`src/rtl/vga_timing_gen.sv`:
```
// VGA raster timing: pixel-rate divider, horizontal/vertical scan counters,
// zero-skew registered sync and visibility flags, and a start-of-vblank pulse.
module vga_timing_gen #(
  parameter int unsigned CLK_DIV   = 2,
  parameter int unsigned H_VISIBLE = 640,
  parameter int unsigned H_FP      = 16,
  parameter int unsigned H_SYNC    = 96,
  parameter int unsigned H_BP      = 48,
  parameter int unsigned V_VISIBLE = 480,
  parameter int unsigned V_FP      = 10,
  parameter int unsigned V_SYNC    = 2,
  parameter int unsigned V_BP      = 33
) (
  input  logic       Clk,
  input  logic       Reset_n,
  output logic       pixel_en,
  output logic [9:0] DrawX,
  output logic [9:0] DrawY,
  output logic       hs_n,
  output logic       vs_n,
  output logic       display_on,
  output logic       frame_clk
);

  localparam int unsigned CNT_W   = 10;
  localparam int unsigned DIV_W   = (CLK_DIV > 1) ? $clog2(CLK_DIV) : 1;
  localparam int unsigned H_TOTAL = H_VISIBLE + H_FP + H_SYNC + H_BP;
  localparam int unsigned V_TOTAL = V_VISIBLE + V_FP + V_SYNC + V_BP;

  localparam logic [DIV_W-1:0] DIV_LAST     = DIV_W'(CLK_DIV - 1);
  localparam logic [CNT_W-1:0] H_LAST       = CNT_W'(H_TOTAL - 1);
  localparam logic [CNT_W-1:0] V_LAST       = CNT_W'(V_TOTAL - 1);
  localparam logic [CNT_W-1:0] H_VIS_END    = CNT_W'(H_VISIBLE);
  localparam logic [CNT_W-1:0] V_VIS_END    = CNT_W'(V_VISIBLE);
  localparam logic [CNT_W-1:0] H_SYNC_START = CNT_W'(H_VISIBLE + H_FP);
  localparam logic [CNT_W-1:0] H_SYNC_END   = CNT_W'(H_VISIBLE + H_FP + H_SYNC - 1);
  localparam logic [CNT_W-1:0] V_SYNC_START = CNT_W'(V_VISIBLE + V_FP);
  localparam logic [CNT_W-1:0] V_SYNC_END   = CNT_W'(V_VISIBLE + V_FP + V_SYNC - 1);

  logic [DIV_W-1:0] r_div_cnt;
  logic [CNT_W-1:0] r_hcnt;
  logic [CNT_W-1:0] r_vcnt;
  logic             r_hs_n;
  logic             r_vs_n;
  logic             r_display_on;
  logic             r_frame_clk;

  logic             w_tick;
  logic             w_h_wrap;
  logic [DIV_W-1:0] w_div_nxt;
  logic [CNT_W-1:0] w_hcnt_nxt;
  logic [CNT_W-1:0] w_vcnt_nxt;
  logic             w_hs_n_nxt;
  logic             w_vs_n_nxt;
  logic             w_display_on_nxt;
  logic             w_frame_clk_nxt;

  assign w_tick = (r_div_cnt == DIV_LAST);

  // Next-count values; flags are derived from these so they land with the counts.
  always_comb begin
    w_div_nxt  = r_div_cnt;
    w_hcnt_nxt = r_hcnt;
    w_vcnt_nxt = r_vcnt;
    w_h_wrap   = 1'b0;

    w_div_nxt = w_tick ? '0 : (r_div_cnt + DIV_W'(1));

    if (w_tick) begin
      if (r_hcnt == H_LAST) begin
        w_hcnt_nxt = '0;
        w_h_wrap   = 1'b1;
      end else begin
        w_hcnt_nxt = r_hcnt + CNT_W'(1);
      end
    end

    if (w_h_wrap) begin
      w_vcnt_nxt = (r_vcnt == V_LAST) ? '0 : (r_vcnt + CNT_W'(1));
    end
  end

  always_comb begin
    w_hs_n_nxt       = 1'b1;
    w_vs_n_nxt       = 1'b1;
    w_display_on_nxt = 1'b0;
    w_frame_clk_nxt  = 1'b0;

    w_hs_n_nxt       = !((w_hcnt_nxt >= H_SYNC_START) && (w_hcnt_nxt <= H_SYNC_END));
    w_vs_n_nxt       = !((w_vcnt_nxt >= V_SYNC_START) && (w_vcnt_nxt <= V_SYNC_END));
    w_display_on_nxt = (w_hcnt_nxt < H_VIS_END) && (w_vcnt_nxt < V_VIS_END);
    // Only the tick that actually moves the counters onto (0, V_VISIBLE) fires.
    w_frame_clk_nxt  = w_tick && (w_hcnt_nxt == '0) && (w_vcnt_nxt == V_VIS_END);
  end

  always_ff @(posedge Clk) begin
    if (!Reset_n) begin
      r_div_cnt    <= '0;
      r_hcnt       <= '0;
      r_vcnt       <= '0;
      r_hs_n       <= 1'b1;
      r_vs_n       <= 1'b1;
      r_display_on <= 1'b1;
      r_frame_clk  <= 1'b0;
    end else begin
      r_div_cnt    <= w_div_nxt;
      r_hcnt       <= w_hcnt_nxt;
      r_vcnt       <= w_vcnt_nxt;
      r_hs_n       <= w_hs_n_nxt;
      r_vs_n       <= w_vs_n_nxt;
      r_display_on <= w_display_on_nxt;
      r_frame_clk  <= w_frame_clk_nxt;
    end
  end

  assign pixel_en   = w_tick;
  assign DrawX      = r_hcnt;
  assign DrawY      = r_vcnt;
  assign hs_n       = r_hs_n;
  assign vs_n       = r_vs_n;
  assign display_on = r_display_on;
  assign frame_clk  = r_frame_clk;

endmodule

```
`config.mk`:
```
export PLATFORM = ihp-sg13g2
export DESIGN_NAME = vga_timing_gen
export DESIGN_NICKNAME = d
export VERILOG_FILES = /design/src/rtl/vga_timing_gen.sv
export SDC_FILE = /design/constraint.sdc
export NUM_CORES = 1
export LEC_CHECK = 0
export ABC_AREA = 1
export BUFFER_PORTS_ARGS = -buffer_cell sg13g2_buf_2
export CELL_PAD_IN_SITES_DETAIL_PLACEMENT = 0
export CELL_PAD_IN_SITES_GLOBAL_PLACEMENT = 1
export CORE_MARGIN = 18
export CORE_UTILIZATION = 38
export CTS_CLUSTER_SIZE = 6
export DETAILED_ROUTE_END_ITERATION = 12
export PLACE_DENSITY_LB_ADDON = 0.1
export SLEW_MARGIN = 20
export SYNTH_ARGS = -nofsm -noshare
export SYNTH_HDL_FRONTEND = slang
export SYNTH_SLANG_ARGS = --single-unit
```
`constraint.sdc`:
```
create_clock -name Clk -period 1.5 [get_ports Clk]
set_input_delay 0.075 -clock Clk [delete_from_list [all_inputs] [get_ports Clk]]
set_output_delay 0.075 -clock Clk [all_outputs]
set_load 0.01 [all_outputs]
```
Word level (Yosys, flattened, before mapping)
Index checks and enable logic that the tools add are counted.

storage, ports and cells
  flip-flop bits (word level) = 25
  bits of input ports = 2
  output and inout bits = 25
  logic and storage cells = 35

cells by class
  $add $sub $neg = 3
  $lt $le $gt $ge = 6
  equality and inequality tests = 3
  muxes and demuxes = 6
  bitwise gates (word level) = 1
  reduce and logical (&&, ||, !) cells = 9

operators by type and width
  cell                     count
  $mux W10                 4
  $add A10 B1 Y10 const B  2
  $eq A10 B10 Y1 const B   2
  $eq A10 B9 Y1 const B    1
  $ge A10 B10 Y1 const B   1
  $ge A10 B9 Y1 const B    1
  $le A10 B10 Y1 const B   1
  $le A10 B9 Y1 const B    1
  $logic_not A10 Y1        1
  $lt A10 B10 Y1 const B   1
  $lt A10 B9 Y1 const B    1
  $logic_and A1 B1 Y1      5
  $logic_not A1 Y1         2
  $mux W1                  2
  $reduce_or A2 Y1         1
  $add A1 B1 Y1 const B    1
  $not A1 Y1               1

Longest topological paths before layout
  word-level depth = 7
  depth in mapped cells = 15
  depth with buffers taken out = 15

Worst setup path after synthesis
No wires, ideal clock.

  kind = flip-flop to flip-flop
  start = register r_div_cnt, in the netlist pixel_en
  end = register r_display_on, in the netlist display_on
  setup time = 0.116 ns
  arrival = 1.333 ns
  data required time = 1.384 ns
  path slack = 0.051 ns
  stages on the path, launching flop included = 14
  path buffers = 0
  clock period less this slack = 1.449 ns
  cell sequence = dfrbpq_1 nand2_2 nor2_2 nand3_1 nor2_2 nand3_1 nor3_2 nand2_1 nand2_1 nand2_2 nand2_2 nor2b_1 nand2_1 nand2_1

between the ends
  word-level cells in the longest chain between the ends = 4
  elaborated cells on any way between the ends = 6
  those cells by class = order compare: 2; mux: 3; reduce/logical: 1

RTL lines
  what                     line  source
  from (decl)              40    logic [DIV_W-1:0] r_div_cnt;
  from (signal assigned)   106   r_div_cnt <= w_div_nxt;
  $mux W1                  69    if (w_tick) begin
  $mux W10                 78    if (w_h_wrap) begin
  $lt A10 B9 Y1            91    w_display_on_nxt = (w_hcnt_nxt < H_VIS_END) && (w_vcnt_nxt < V_VIS_END);
  $logic_and A1 B1 Y1 (*)  91
  to (signal assigned)     111   r_display_on <= w_display_on_nxt;
  to (decl)                45    logic r_display_on;

Mark *: on every way between the ends. The rest lies on a longest branch, timed or not.
A chain may end at the register's enable or synchronous reset.

Worst setup path after layout
  start = register r_hcnt[0], in the netlist DrawX[0]
  end = register r_frame_clk, in the netlist frame_clk

between the ends
  word-level cells in the longest chain between the ends = 6
  elaborated cells on any way between the ends = 11
  those cells by class = add/sub: 1; eq/ne: 2; mux: 5; reduce/logical: 3

RTL lines
  what                                                  line    source
  from (decl)                                           41      logic [CNT_W-1:0] r_hcnt;
  from (signal assigned)                                107     r_hcnt <= w_hcnt_nxt;
  $add A10 B1 Y10 or $eq A10 B10 Y1 (tied branches)     74, 70
  $mux W10 or $mux W1 (tied branches)                   70      if (r_hcnt == H_LAST) begin
  $mux W10 or $mux W1 (tied branches)                   69
  $logic_not A10 Y1 or $mux W10 (tied branches)         93, 78
  $logic_and A1 B1 Y1 or $eq A10 B9 Y1 (tied branches)  93      w_frame_clk_nxt = w_tick && (w_hcnt_nxt == '0) && (w_vcnt_nxt == V_VIS_END);
  $logic_and A1 B1 Y1 (*)                               93
  to (signal assigned)                                  112     r_frame_clk <= w_frame_clk_nxt;
  to (decl)                                             46      logic r_frame_clk;

Marks and branches as above.

==> impl_metrics.json <==
{
  "ys_warn_count": 1,
  "fin_util_pct": 51.8,
  "h-tree-depth": 2,
  "hold_violations": 0,
  "die_w_um": 115,
  "cp_data_arrival_time_ps": 1490,
  "p_int_w": 0.00103,
  "die_area_mm2": 0.0133,
  "rsz0062_at_grt": "yes",
  "synth.avg_cell_area_um2": 14.4,
  "comb_power_share_pct": 2.3,
  "synth_ff_type": "dfrbpq_1",
  "pwr-share-clk_pct": 22.5,
  "nWellTaps": 0,
  "io_buffers": 26,
  "yosysMostFrequentCell": "nand2_1",
  "netlist-cell-type-count": 20,
  "avgRoutedWirePerCell_um": 17.0,
  "firstDrtPassIters": 4,
  "place_congestion": 0.468,
  "leakage_nw": 185,
  "grt_pass1_wl_um": 6930,
  "path_clk_slew_ps": 50,
  "rr_endpoint": "frame_clk",
  "clockRootBuffer": "buf_4",
  "ys_ff_latch": 25,
  "tritoncts": "done",
  "tightest_slew_ps": 193,
  "rows": 20,
  "syn_area_mm2": 0.00238,
  "critical_path.endpoint_type": "flip-flop",
  "vias_per_cell": 4.79,
  "diodes": 0,
  "drive_gt1_share_pct": 21.2,
  "die_h_um": 115,
  "seq_power_share_pct": 75.1,
  "initial_core_util_pct": 40.0,
  "grt_start_max_net_pins": 9,
  "drv_slew": 0,
  "hold_start": "Reset_n",
  "r2r_slack_ps": 80,
  "cp_max_fo": 5,
  "vias": 1173,
  "slew_headroom_pct": 92.3,
  "r2r_start": "DrawX[0]",
  "whs_path_depth": 2,
  "fmax_mhz": 705,
  "core_area_mm2": 0.00595,
  "synth_top_area_cell": "dfrbpq_1",
  "yosys.area.top_type_share_pct": 51.4,
  "ant_nets": 0,
  "drc": 0,
  "whs_endpoint": "display_on",
  "netSwitchingFraction_pct": 13.6,
  "synth.area.top_cells": "dfrbpq_1 51%, nand2_1 9.4%, nor2_1 7.9%, nand3_1 6.1%, inv_1 4.8%",
  "timing.final.crit_share_pct": 94.6,
  "antenna_found_initial": 0,
  "syn2layout_area_growth_pct": 29.4,
  "clock_path_buffers": 2,
  "clock_latency_ps": 190,
  "routed_wl_um": 4180,
  "power_switching_w": 0.000162,
  "fill_cells": 383,
  "cts_sinks": 25,
  "drv_cap": 0,
  "nets": 246,
  "rr_worst_depth": 14,
  "synth_cells": 166,
  "status": "completed",
  "required_ps": 1580,
  "start_kind": "flip-flop",
  "pin_count": 27,
  "yosysSeqAreaShare_pct": 51.4,
  "grtUsageTotal_pct": 4.78,
  "cts_inserted_buffers": 5,
  "grt_pass1_vias": 1215,
  "dp_hpwl_um": 3460,
  "stdcell_count": 245,
  "drv_fanout": 0,
  "criticalPathCategory": "reg2reg",
  "ir_worst_vdd_mv": 2.21,
  "fin_crit_ps": 1420,
  "synthTopCellsByCount": "31 x nand2_1, 26 x nor2_1, 25 x dfrbpq_1, 21 x inv_1, 16 x nand3_1",
  "drt-initial-drc-count": 30,
  "final.setup_skew_ps": 2.02,
  "setup_violations": 0,
  "place_inst": 229,
  "hold_path.class": "in2reg",
  "grt_overflow": 0,
  "powerDensity_mw_per_mm2": 387
}
## routing by layer
metal	share of wire (%)	GRT usage [%]	routed length [um]	vias up
Metal3	43	7.76	1800	8
Metal4	1.6	0	68	0
Metal1	-	-	-	678
Metal5	0	0	0	-
Metal2	55	11.8	2300	487
## how the worst max path moves through the flow
stage | end | slack (ps) | startpoint | cells after the start
floorplan | display_on | 50 | pixel_en | 13
global placement | frame_clk | -80 | DrawX[0] | 11
detailed placement | frame_clk | -60 | DrawX[0] | 11
CTS | frame_clk | 1 | DrawX[0] | 11
global route | frame_clk | -60 | DrawX[0] | 11
finish | frame_clk | 80 | DrawX[0] | 14
## power by group through the flow
stage	clock [W]	combinational [W]	sequential, W
floorplan	0	0.0000152	0.000909
global placement	0	0.0000273	0.000907
detailed placement	0	0.0000273	0.000907
CTS	0.000283	0.0000274	0.000895
global route	0.000310	0.0000322	0.000895
finish	0.000269	0.0000278	0.000897
## critical path, cell delays in order (launching register included)
cell      delay [ps]
dfrbpq_2         200
nand2_2           80
nor2_2            80
nand3_1           80
buf_4            100
nor2_2            70
nand3_1           90
buf_4            100
o21ai_1          100
nand2_1          100
nor2_2            80
nand2_2           70
nor2_2            60
nand2_1           60
nor2b_1           50
## repair_timing
action | in CTS | in global routing
hold buffers | 0 | 0
setup buffers | 0 | 8
pin swaps | 1 | 9
setup endpoints to repair | 2 | 5
gates resized for setup | 1 | 8
hold endpoints to repair | 0 | 0
## area by class of cell
type,count,area (um2),area share (%)
inverters,21,116,3.77
multi-input cells,117,1050,34.0
clock buffers,5,72.6,2.35
repair buffers,49,417,13.5
tie cells,25,181,5.89
clock inverters,3,16.3,0.530
flip-flops and latches,25,1230,39.9
## state kept, by name, summed over array words and instances, names as in the netlist
signal / cells
DrawX: 10
DrawY: 10
display_on: 1
frame_clk: 1
hs_n: 1
pixel_en: 1
vs_n: 1
## cell usage in the layout, fill, tap and decap left out
master / n
nor3_1: 6
buf_1: 21
nand4_1: 3
nand3_1: 16
tiehi: 25
buf_2: 26
dfrbpq_1: 22
buf_4: 7
inv_1: 23
nand2b_1: 5
o21ai_1: 2
dfrbpq_2: 3
a21oi_1: 5
nor2_1: 25
nand2_1: 30
nor4_1: 1
xnor2_1: 3
nor2_2: 5
inv_2: 1
nor3_2: 5
nor2b_1: 3
and2_1: 2
nand2_2: 4
nand2b_2: 1
xor2_1: 1
## per-stage QoR
step	area (um2)	hold slack, ps	setup TNS [ps]	worst slack, ps	power (W)
after floorplan	2560	144	0	51.5	0.000924
after global placement	2890	255	-79.2	-79.2	0.000934
after detailed placement	2890	255	-63.9	-55.8	0.000935
after CTS	2990	43.6	0	1.23	0.00120
after global routing	3080	43.4	-251	-63.7	0.00124
final	3080	50.8	0	81.5	0.00119
## logic make-up (layout without fill, tap and decap cells)
family          after synthesis  in the layout  synth area share (%)
xor+xnor                      4              4                  2.44
flops                        25             25                  51.4
buf+inv                      23             78                  5.41
compound gates                7              7                  2.67
simple gates                106            106                  37.8
other cells                   1             25                 0.305
No activity file was read; power rests on OpenSTA's default activity.
